==> src/rtl/dds_ui_pkg.sv <==
// Shared definitions for the DDS generator user-interface blocks:
// hex glyph table, blank pattern and the default output polarity.
package dds_ui_pkg;

    // Display outputs default to active-low (common-anode style drivers).
    localparam bit ACT_LOW_DEF = 1'b1;

    // Active-high blank pattern, bit order {g,f,e,d,c,b,a}.
    localparam logic [6:0] SEG_OFF = 7'h00;

    // Active-high hex glyphs 0..F, element 0 first.
    localparam logic [0:15][6:0] SEG_LUT = {
        7'h3F, 7'h06, 7'h5B, 7'h4F, 7'h66, 7'h6D, 7'h7D, 7'h07,
        7'h7F, 7'h6F, 7'h77, 7'h7C, 7'h39, 7'h5E, 7'h79, 7'h71
    };

    // Converts an active-high segment pattern to the pin polarity.
    function automatic logic [6:0] seg_pol(input logic [6:0] seg, input bit act_low);
        return act_low ? ~seg : seg;
    endfunction

endpackage

==> src/rtl/seg7_scan_if_if.sv <==
// Control-logic <-> display-scanner signal bundle.
// master: control logic side, slave: display scanner side.
interface seg7_scan_if_if #(
    parameter int NUM_DIG = 4
);
    logic                   iLoad;
    logic [4*NUM_DIG-1:0]   iDigits;
    logic [NUM_DIG-1:0]     iDpMask;
    logic                   iLzbEn;
    logic                   iBlinkEn;
    logic [2:0]             iBlinkSel;
    logic [6:0]             oSeg;
    logic                   oDp;
    logic [NUM_DIG-1:0]     oAn;
    logic                   oUpd;

    modport master (
        output iLoad, iDigits, iDpMask, iLzbEn, iBlinkEn, iBlinkSel,
        input  oSeg, oDp, oAn, oUpd
    );

    modport slave (
        input  iLoad, iDigits, iDpMask, iLzbEn, iBlinkEn, iBlinkSel,
        output oSeg, oDp, oAn, oUpd
    );
endinterface

==> src/rtl/seg7_decode.sv <==
// 4-bit hex code to active-high 7-segment pattern, purely combinational.
module seg7_decode
    import dds_ui_pkg::*;
(
    input  logic [3:0] i_code,
    output logic [6:0] o_seg
);

    assign o_seg = SEG_LUT[i_code];

endmodule

==> src/rtl/seg7_scan_if.sv <==
// Multiplexed 7-segment display scanner with tear-free word updates,
// leading-zero blanking and single-digit blinking.
module seg7_scan_if
    import dds_ui_pkg::*;
#(
    parameter int NUM_DIG   = 4,
    parameter int SCAN_DIV  = 50000,
    parameter int BLINK_DIV = 64,
    parameter bit ACT_LOW   = ACT_LOW_DEF
) (
    input  logic            Fg_CLK,
    input  logic            RESETn,
    seg7_scan_if_if.slave   bus
);

    localparam int W_SCAN = $clog2(SCAN_DIV);
    localparam int W_IDX  = $clog2(NUM_DIG);
    // BLINK_DIV=1 still needs a 1-bit counter that wraps every frame.
    localparam int W_FRM  = (BLINK_DIV > 1) ? $clog2(BLINK_DIV) : 1;

    localparam logic [W_SCAN-1:0] SCAN_LAST = W_SCAN'(SCAN_DIV - 1);
    localparam logic [W_IDX-1:0]  IDX_LAST  = W_IDX'(NUM_DIG - 1);
    localparam logic [W_FRM-1:0]  FRM_LAST  = W_FRM'(BLINK_DIV - 1);
    localparam logic [NUM_DIG-1:0] AN_POL   = {NUM_DIG{ACT_LOW}};

    logic [W_SCAN-1:0]      r_scan;
    logic [W_IDX-1:0]       r_idx;
    logic [W_FRM-1:0]       r_frm;
    logic                   r_blink_on;
    logic                   r_pend;
    logic [4*NUM_DIG-1:0]   r_pend_dig;
    logic [NUM_DIG-1:0]     r_pend_dp;
    logic [4*NUM_DIG-1:0]   r_disp_dig;
    logic [NUM_DIG-1:0]     r_disp_dp;
    logic [6:0]             r_seg;
    logic                   r_dp;
    logic [NUM_DIG-1:0]     r_an;

    logic                   w_slot_end;
    logic                   w_fb;
    logic                   w_upd;
    logic                   w_zero_run;
    logic [NUM_DIG-1:0]     w_lzb_vec;
    logic [3:0]             w_code;
    logic                   w_dp_bit;
    logic                   w_lzb_hit;
    logic [NUM_DIG-1:0]     w_an_hot;
    logic                   w_blink_hit;
    logic                   w_blank;
    logic [6:0]             w_seg_dec;

    assign w_slot_end = (r_scan == SCAN_LAST);
    assign w_fb       = w_slot_end && (r_idx == IDX_LAST);
    assign w_upd      = w_fb && (r_pend || bus.iLoad);

    // Slot timer and digit index; index wrap to 0 marks the frame boundary.
    always_ff @(posedge Fg_CLK or negedge RESETn) begin
        if (!RESETn) begin
            r_scan <= '0;
            r_idx  <= '0;
        end else if (w_slot_end) begin
            r_scan <= '0;
            r_idx  <= (r_idx == IDX_LAST) ? '0 : r_idx + W_IDX'(1);
        end else begin
            r_scan <= r_scan + W_SCAN'(1);
        end
    end

    // Frame counter toggles the blink phase every BLINK_DIV frames.
    always_ff @(posedge Fg_CLK or negedge RESETn) begin
        if (!RESETn) begin
            r_frm      <= '0;
            r_blink_on <= 1'b1;
        end else if (w_fb) begin
            if (r_frm == FRM_LAST) begin
                r_frm      <= '0;
                r_blink_on <= ~r_blink_on;
            end else begin
                r_frm <= r_frm + W_FRM'(1);
            end
        end
    end

    // Loads land in the pending word; display only changes at a frame boundary,
    // and a load coinciding with the boundary bypasses straight to the display.
    always_ff @(posedge Fg_CLK or negedge RESETn) begin
        if (!RESETn) begin
            r_pend     <= 1'b0;
            r_pend_dig <= '0;
            r_pend_dp  <= '0;
            r_disp_dig <= '0;
            r_disp_dp  <= '0;
        end else if (w_fb) begin
            r_pend <= 1'b0;
            if (bus.iLoad) begin
                r_disp_dig <= bus.iDigits;
                r_disp_dp  <= bus.iDpMask;
            end else if (r_pend) begin
                r_disp_dig <= r_pend_dig;
                r_disp_dp  <= r_pend_dp;
            end
        end else if (bus.iLoad) begin
            r_pend     <= 1'b1;
            r_pend_dig <= bus.iDigits;
            r_pend_dp  <= bus.iDpMask;
        end
    end

    // Digit k is blankable when it and every digit above it are zero with no dp.
    always_comb begin
        w_zero_run = 1'b1;
        w_lzb_vec  = '0;
        for (int k = NUM_DIG - 1; k >= 0; k--) begin
            w_zero_run   = w_zero_run && (r_disp_dig[4*k +: 4] == 4'h0) && !r_disp_dp[k];
            w_lzb_vec[k] = w_zero_run && (k != 0);
        end
    end

    // Select the current digit's code, dp and blanking flag; build the one-hot enable.
    always_comb begin
        w_code    = 4'h0;
        w_dp_bit  = 1'b0;
        w_lzb_hit = 1'b0;
        w_an_hot  = '0;
        for (int k = 0; k < NUM_DIG; k++) begin
            if (r_idx == W_IDX'(k)) begin
                w_code      = r_disp_dig[4*k +: 4];
                w_dp_bit    = r_disp_dp[k];
                w_lzb_hit   = w_lzb_vec[k];
                w_an_hot[k] = 1'b1;
            end
        end
    end

    assign w_blink_hit = bus.iBlinkEn && !r_blink_on && (3'(r_idx) == bus.iBlinkSel);
    assign w_blank     = (bus.iLzbEn && w_lzb_hit) || w_blink_hit;

    seg7_decode u_decode (
        .i_code (w_code),
        .o_seg  (w_seg_dec)
    );

    // Output stage: masked glyph, dp and anode enables (dark in slot's first cycle).
    always_ff @(posedge Fg_CLK or negedge RESETn) begin
        if (!RESETn) begin
            r_seg <= seg_pol(SEG_OFF, ACT_LOW);
            r_dp  <= ACT_LOW;
            r_an  <= AN_POL;
        end else begin
            r_seg <= seg_pol(w_blank ? SEG_OFF : w_seg_dec, ACT_LOW);
            r_dp  <= (w_dp_bit && !w_blank) ^ ACT_LOW;
            r_an  <= ((r_scan == '0) ? '0 : w_an_hot) ^ AN_POL;
        end
    end

    assign bus.oSeg = r_seg;
    assign bus.oDp  = r_dp;
    assign bus.oAn  = r_an;
    assign bus.oUpd = w_upd;

endmodule
==> src/flat_wrapper.sv <==
// flat-port wrapper written by rule: the top's interface ports become plain ports
module seg7_scan_if_flat import dds_ui_pkg::*;
#(
    parameter int NUM_DIG   = 4,
    parameter int SCAN_DIV  = 50000,
    parameter int BLINK_DIV = 64,
    parameter bit ACT_LOW   = ACT_LOW_DEF
)
  (Fg_CLK, RESETn, bus_iLoad, bus_iDigits, bus_iDpMask, bus_iLzbEn, bus_iBlinkEn, bus_iBlinkSel, bus_oSeg, bus_oDp, bus_oAn, bus_oUpd);
  seg7_scan_if_if #(.NUM_DIG(NUM_DIG)) bus_i ();
  input  logic Fg_CLK;
  input  logic RESETn;
  input wire logic [$bits(bus_i.iLoad)-1:0] bus_iLoad;
  input wire logic [$bits(bus_i.iDigits)-1:0] bus_iDigits;
  input wire logic [$bits(bus_i.iDpMask)-1:0] bus_iDpMask;
  input wire logic [$bits(bus_i.iLzbEn)-1:0] bus_iLzbEn;
  input wire logic [$bits(bus_i.iBlinkEn)-1:0] bus_iBlinkEn;
  input wire logic [$bits(bus_i.iBlinkSel)-1:0] bus_iBlinkSel;
  output wire logic [$bits(bus_i.oSeg)-1:0] bus_oSeg;
  output wire logic [$bits(bus_i.oDp)-1:0] bus_oDp;
  output wire logic [$bits(bus_i.oAn)-1:0] bus_oAn;
  output wire logic [$bits(bus_i.oUpd)-1:0] bus_oUpd;
  assign bus_i.iLoad = bus_iLoad;
  assign bus_i.iDigits = bus_iDigits;
  assign bus_i.iDpMask = bus_iDpMask;
  assign bus_i.iLzbEn = bus_iLzbEn;
  assign bus_i.iBlinkEn = bus_iBlinkEn;
  assign bus_i.iBlinkSel = bus_iBlinkSel;
  assign bus_oSeg = bus_i.oSeg;
  assign bus_oDp = bus_i.oDp;
  assign bus_oAn = bus_i.oAn;
  assign bus_oUpd = bus_i.oUpd;
  seg7_scan_if #(.NUM_DIG(NUM_DIG), .SCAN_DIV(SCAN_DIV), .BLINK_DIV(BLINK_DIV), .ACT_LOW(ACT_LOW)) u_core (.Fg_CLK(Fg_CLK), .RESETn(RESETn), .bus(bus_i));
endmodule
==> config.mk <==
export PLATFORM = ihp-sg13g2
export DESIGN_NAME = seg7_scan_if_flat
export DESIGN_NICKNAME = d
export VERILOG_FILES = /design/src/rtl/dds_ui_pkg.sv /design/src/rtl/seg7_scan_if_if.sv /design/src/rtl/seg7_decode.sv /design/src/rtl/seg7_scan_if.sv /design/src/flat_wrapper.sv
export SDC_FILE = /design/constraint.sdc
export NUM_CORES = 1
export LEC_CHECK = 0
export BUFFER_PORTS_ARGS = -buffer_cell sg13g2_buf_4
export CORE_MARGIN = 22
export CORE_UTILIZATION = 55
export DETAILED_ROUTE_END_ITERATION = 10
export PLACE_DENSITY_LB_ADDON = 0.25
export SLEW_MARGIN = 20
export SYNTH_ARGS = -nofsm -noshare
export SYNTH_HDL_FRONTEND = slang
export SYNTH_SLANG_ARGS = --single-unit
export TNS_END_PERCENT = 20
==> constraint.sdc <==
create_clock -name Fg_CLK -period 1.9 [get_ports Fg_CLK]
set_input_delay 0.38 -clock Fg_CLK [delete_from_list [all_inputs] [get_ports Fg_CLK]]
set_output_delay 0.38 -clock Fg_CLK [all_outputs]
set_load 0.005 [all_outputs]
# ---- Yosys cells after proc, flatten, opt, wreduce, memory -nomap -nowiden
# Memory sizes are Yosys's and may differ from the RTL's.
# Cells that the tools add are included.
dict set report op_classes {
  n_eq_ne 6
  n_mux 28
  n_bitwise 6
  reduce_logical 28
  magnitude_cmp 1
  n_addsub 3
}
# op count
set ops {}
lappend ops {{2-to-1 mux 16 bit} 3}
lappend ops {{2-to-1 mux 4 bit} 7}
lappend ops {{2-to-1 mux 7 bit} 3}
lappend ops {{adder 16 x 1 -> 16 bit (second input constant)} 1}
lappend ops {{equality test 16 bit (second input constant)} 1}
lappend ops {{zero test 16 bit} 1}
lappend ops {{2-to-1 mux 1 bit} 13}
lappend ops {{zero test 4 bit} 3}
lappend ops {{logical AND 1 bit} 11}
lappend ops {{inverter 7 bit} 1}
lappend ops {{adder 6 x 1 -> 6 bit (second input constant)} 1}
lappend ops {{equality test 6 bit (second input constant)} 1}
lappend ops {{2-to-1 mux 6 bit} 1}
lappend ops {{AND reduction 2 bit} 3}
lappend ops {{>= comparator 5 bit (second input constant)} 1}
lappend ops {{zero test 1 bit} 5}
lappend ops {{inverter 4 -> 5 bit} 1}
lappend ops {{equality test 2 bit (second input constant)} 2}
lappend ops {{inverter 4 bit} 1}
lappend ops {{nonzero test 2 bit} 2}
lappend ops {{equality test 2 x 3 -> 1 bit} 1}
lappend ops {{inverter 1 bit} 3}
lappend ops {{adder 2 x 1 -> 2 bit (second input constant)} 1}
lappend ops {{equality test 2 x 1 -> 1 bit (second input constant)} 1}
lappend ops {{other kinds (3)} 4}
dict set report word_totals {
  rom_bits 112
  n_memories 1
  wordCells 85
  output_inout_bits 13
  register_bits 78
  in_bits 28
}
# memory words word_bits rd rd_ports_with_merged_regs wr line_no
set memory_table {}
lappend memory_table {{(no name shown)} 16 7 1 0 0 seg7_decode.sv:9} ;# assign o_seg = SEG_LUT[i_code];

# ---- Logic depth before layout (Yosys ltp)
dict set report depth {
  word_depth 14
  depth_mapped 8
  depth_no_buf 5
}

# ---- Cells and area by module
# From an unflattened synthesis, not the netlist that was laid out.
dict set report unflattened {
  hier_cells 379
  area_unflattened_um2 7090.4
}
# mod instances seq_area_each_um2 area_each_um2 cells_per_inst
set modules_own_cells {}
lappend modules_own_cells {seg7_scan_if 1 3821.1 6704.1 346}
lappend modules_own_cells {seg7_decode 1 0.0 386.3 33}

# ---- Worst setup path before layout
# Ideal clock, no wire load.
dict set report synth_timing {
  path_type {flip-flop to flip-flop}
  start {reg u_core.r_scan[10]}
  end {reg u_core.r_pend_dig[0]}
  synth_period_minus_slack_ns 1.213
  stages_incl_launch_ff 6
  setup_time_ns 0.122
  path_slack_ns 0.687
  arrival_time_ns 1.091
  cell_sequence {dfrbpq_1 nor4_2 nand4_1 o21ai_1 buf_8 mux2_1}
}
dict set report synth_between {
  elab_chain_cells 4
}
# element line_no
set synth_rtl {}
lappend synth_rtl {{start: declaration} seg7_scan_if.sv:26} ;# logic [W_SCAN-1:0] r_scan;
lappend synth_rtl {{start signal: assignment} seg7_scan_if.sv:65} ;# r_scan <= r_scan + W_SCAN'(1);
lappend synth_rtl {{equality test 16 bit} seg7_scan_if.sv:52} ;# assign w_slot_end = (r_scan == SCAN_LAST);
lappend synth_rtl {{logical AND 1 bit} seg7_scan_if.sv:53} ;# assign w_fb = w_slot_end && (r_idx == IDX_LAST);
lappend synth_rtl {{inverter 1 bit (no line)} --}
lappend synth_rtl {{AND reduction 2 bit (no line)} --}
lappend synth_rtl {{end signal: assignment} seg7_scan_if.sv:104} ;# r_pend_dig <= bus.iDigits;
lappend synth_rtl {{end: declaration} seg7_scan_if.sv:31} ;# logic [4*NUM_DIG-1:0] r_pend_dig;
# No other way between the ends.
# A chain may end at the register's enable or synchronous reset.

# ---- Final worst setup path
dict set report layout_timing {
  start {reg u_core.r_scan[0]}
  end {out bus_oUpd}
}
dict set report layout_between {
  elab_chain_cells 3
}
# element line_no
set layout_rtl {}
lappend layout_rtl {{equality test 16 bit} seg7_scan_if.sv:52}
lappend layout_rtl {{logical AND 1 bit} seg7_scan_if.sv:53}
lappend layout_rtl {{logical AND 1 bit} seg7_scan_if.sv:54} ;# assign w_upd = w_fb && (r_pend || bus.iLoad);
lappend layout_rtl {{end: declaration} flat_wrapper.sv:22} ;# output wire logic [$bits(bus_i.oUpd)-1:0] bus_oUpd;
# No other way between the ends.

==> metrics.cfg <==
[status]
status=complete, but fails checks
violations=fanout limit

[die]
coreArea_sq_mm=0.0121
dieWidth_microns=155
die_area_sq_mm=0.0239
die_h_microns=155
rows=29
start_util=0.557
io_pins=41
tap-cell-count=0

[clocking]
htreeDepth=4
clock_sinks=78
cts_max_path_buffers=2
cts_hold_buf=0
clockRootBuffer=buf_4
ctsResizeCount=0
clock_latency_ps=330
cts_inserted_buffers=17
cts.clk_slew.worst_paths_ps=30
cts_tree=built
post-cts-setup-buffers=0

[hold_path]
hp-start=bus_iDigits[5]
worstHoldPathType=input pin to flop

[power]
switching_share=0.144
seqPwrFrac=0.649
p_comb_frac=0.055
p_leak_nw=320
clock_power_share=0.296
ir_drop_mv=5.76
netSwitchingPower_w=0.000505
power_w=0.00351
internal_power_w=0.00301
power_density_mw_per_mm2=450

[sta]
drv_fanout=1
worst_pin_slew_ps=382
rsz0062_at_grt=no
post-route-min-period_ps=1730
finalClockSkew_ps=4.87
setup_violations=0
maxSlewViolCount=0
fmax_mhz=578
setup_tns_ps=0
hold_viol_final=0
slew_headroom=0.848
fin_crit_sh=0.910

[setup_path]
crit_path_start_kind=flop
worstPathRequired_ps=1520
slowest_stage=dfrbpq_1
criticalPathCategory=flop to primary output
crit_chain=and4_1, nand3_1, nor4_1, buf_4
r2r_start=u_core.r_scan[0]$_DFF_PN0_
r2r_slack_ps=380
cp_data_arrival_time_ps=1350
crit_start=u_core.r_scan[0]$_DFF_PN0_
max_stage_delay_ps=260
critPathMaxFanout=7
cp-end-kind=primary output

[drt]
wl_per_cell_microns=24.4
via_per_inst=6.10
firstDrtPassIters=4
drt_wl_total_microns=10300
antenna_left=0
via_count=2579
drt-initial-drc-count=124
drc=0

[synth]
yosysMostFrequentCell=dfrbpq_1
netlist_instances=347
netlist_area_sq_mm=0.00675
yosys-top-cells-count=78 x dfrbpq_1, 35 x nand2_1, 26 x o21ai_1, 25 x nor2b_1, 22 x a21oi_1
ys_types=30
seq_area_frac_synth=0.566
ys_top_cells_by_area=dfrbpq_1 57%, mux2_1 5.6%, nand2_1 3.8%, xnor2_1 3.7%, o21ai_1 3.5%
ys.flop_type=dfrbpq_1
netlist.area_leader.share=0.566
synth_area_leader_cell=dfrbpq_1
syn_avg_cell_area_sq_um=19.4
ys_ff_latch=78
yosys_warnings=1
syn-num-nets=375

[final_layout]
areaGrowthSynthToFinish_pct=15.8
nets=451
multi_input_area_sq_mm=0.00263
drive_gt1_frac=0.156
antennaDiodeCount=0
register_area_sq_mm=0.00382
final_util=0.645
num-fill-cells=584

[global_route]
grt_pass1_wl_microns=16600
grt_use_total=0.0618
antenna_found_initial=0
grt_pass1_vias=2697
grt_start_max_net_pins=17
overflow=0

[placed_design]
hpwl_microns=8070
gp_congestion=0.489
io_buffer_count=40

[run]
maxCapViolations=0

-- sequential cells by signal (all words and copies together) (netlist names) --
name / count
u_core.bus.oAn: 4
u_core.bus.oDp: 1
u_core.bus.oSeg: 7
u_core.r_blink_on: 1
u_core.r_disp_dig: 16
u_core.r_disp_dp: 4
u_core.r_frm: 6
u_core.r_idx: 2
u_core.r_pend: 1
u_core.r_pend_dig: 16
u_core.r_pend_dp: 4
u_core.r_scan: 16
-- through the flow --
stage / worst slack [ps] / std cells / hold slack [ps] / area, sq um
final: 171 / 423 / 244 / 7810
after global placement: 425 / 404 / 272 / 7410
after CTS: 158 / 423 / 229 / 7810
after global routing: 67.0 / 423 / 213 / 7810
after detailed placement: 409 / 404 / 275 / 7410
after floorplan: 687 / 347 / 259 / 6750
-- worst max-delay path, delay by kind of cell, from the launching register on --
family | cells | cell delay [ps]
buffers and inverters | 1 | 160
flip-flops | 1 | 260
AND/OR/NAND/NOR | 3 | 590
-- cell families after synthesis --
group,share of synthesized area
simple gates,0.165
flops,0.566
compound gates,0.0772
buf+inv,0.0438
xor+xnor,0.0624
mux,0.0847
-- power by group through the flow --
stage	clock network, W	registers (W)	logic, W
after global placement	0	0.00230	0.000191
after CTS	0.00106	0.00228	0.000196
after detailed placement	0	0.00230	0.000194
after floorplan	0	0.00229	0.000107
after global routing	0.00112	0.00228	0.000212
final	0.00104	0.00228	0.000193
-- per-layer routing --
layer	share of wire	vias up	wire length (microns)	track usage
Metal4	0.031	0	323	0
Metal2	0.53	1123	5520	0.160
Metal5	0	-	0	0
Metal3	0.43	44	4480	0.0950
Metal1	-	1412	-	-
-- area by class of cell --
| cell class | count | area share |
|---|---|---|
| clock inverters | 2 | 0.00139 |
| inverters | 17 | 0.0118 |
| repair buffers | 76 | 0.111 |
| clock buffers | 17 | 0.0502 |
| multi-input cells | 233 | 0.337 |
| flip-flops and latches | 78 | 0.489 |
-- cell usage in the layout, fill, tap and decap left out, types with 3 or more instances in the layout --
cell	count
dfrbpq_1	78
buf_4	41
nand2_1	35
buf_1	31
o21ai_1	26
nor2b_1	25
a21oi_1	22
mux2_1	21
inv_1	19
nor2_1	18
xnor2_1	17
buf_8	17
xor2_1	12
nand4_1	11
nor3_1	7
nand3_1	7
nor4_1	6
mux4_1	5
a221oi_1	5
buf_2	4
and2_1	3
-- path summary, 6_finish.rpt --
check,endpoint,cells after the start
worst max-delay path,bus_oUpd,4
worst min-delay path,u_core.r_pend_dig[5]$_DFFE_PN0P_,2
worst max register to register,u_core.r_pend_dig[4]$_DFFE_PN0P_,6
worst min register to register,u_core.r_frm[3]$_DFFE_PN0P_,1
max in group asynchronous,u_core.r_scan[15]$_DFF_PN0_,3
min in group asynchronous,u_core.r_disp_dig[15]$_DFFE_PN0P_,1
(Power assumes the default switching activity.)
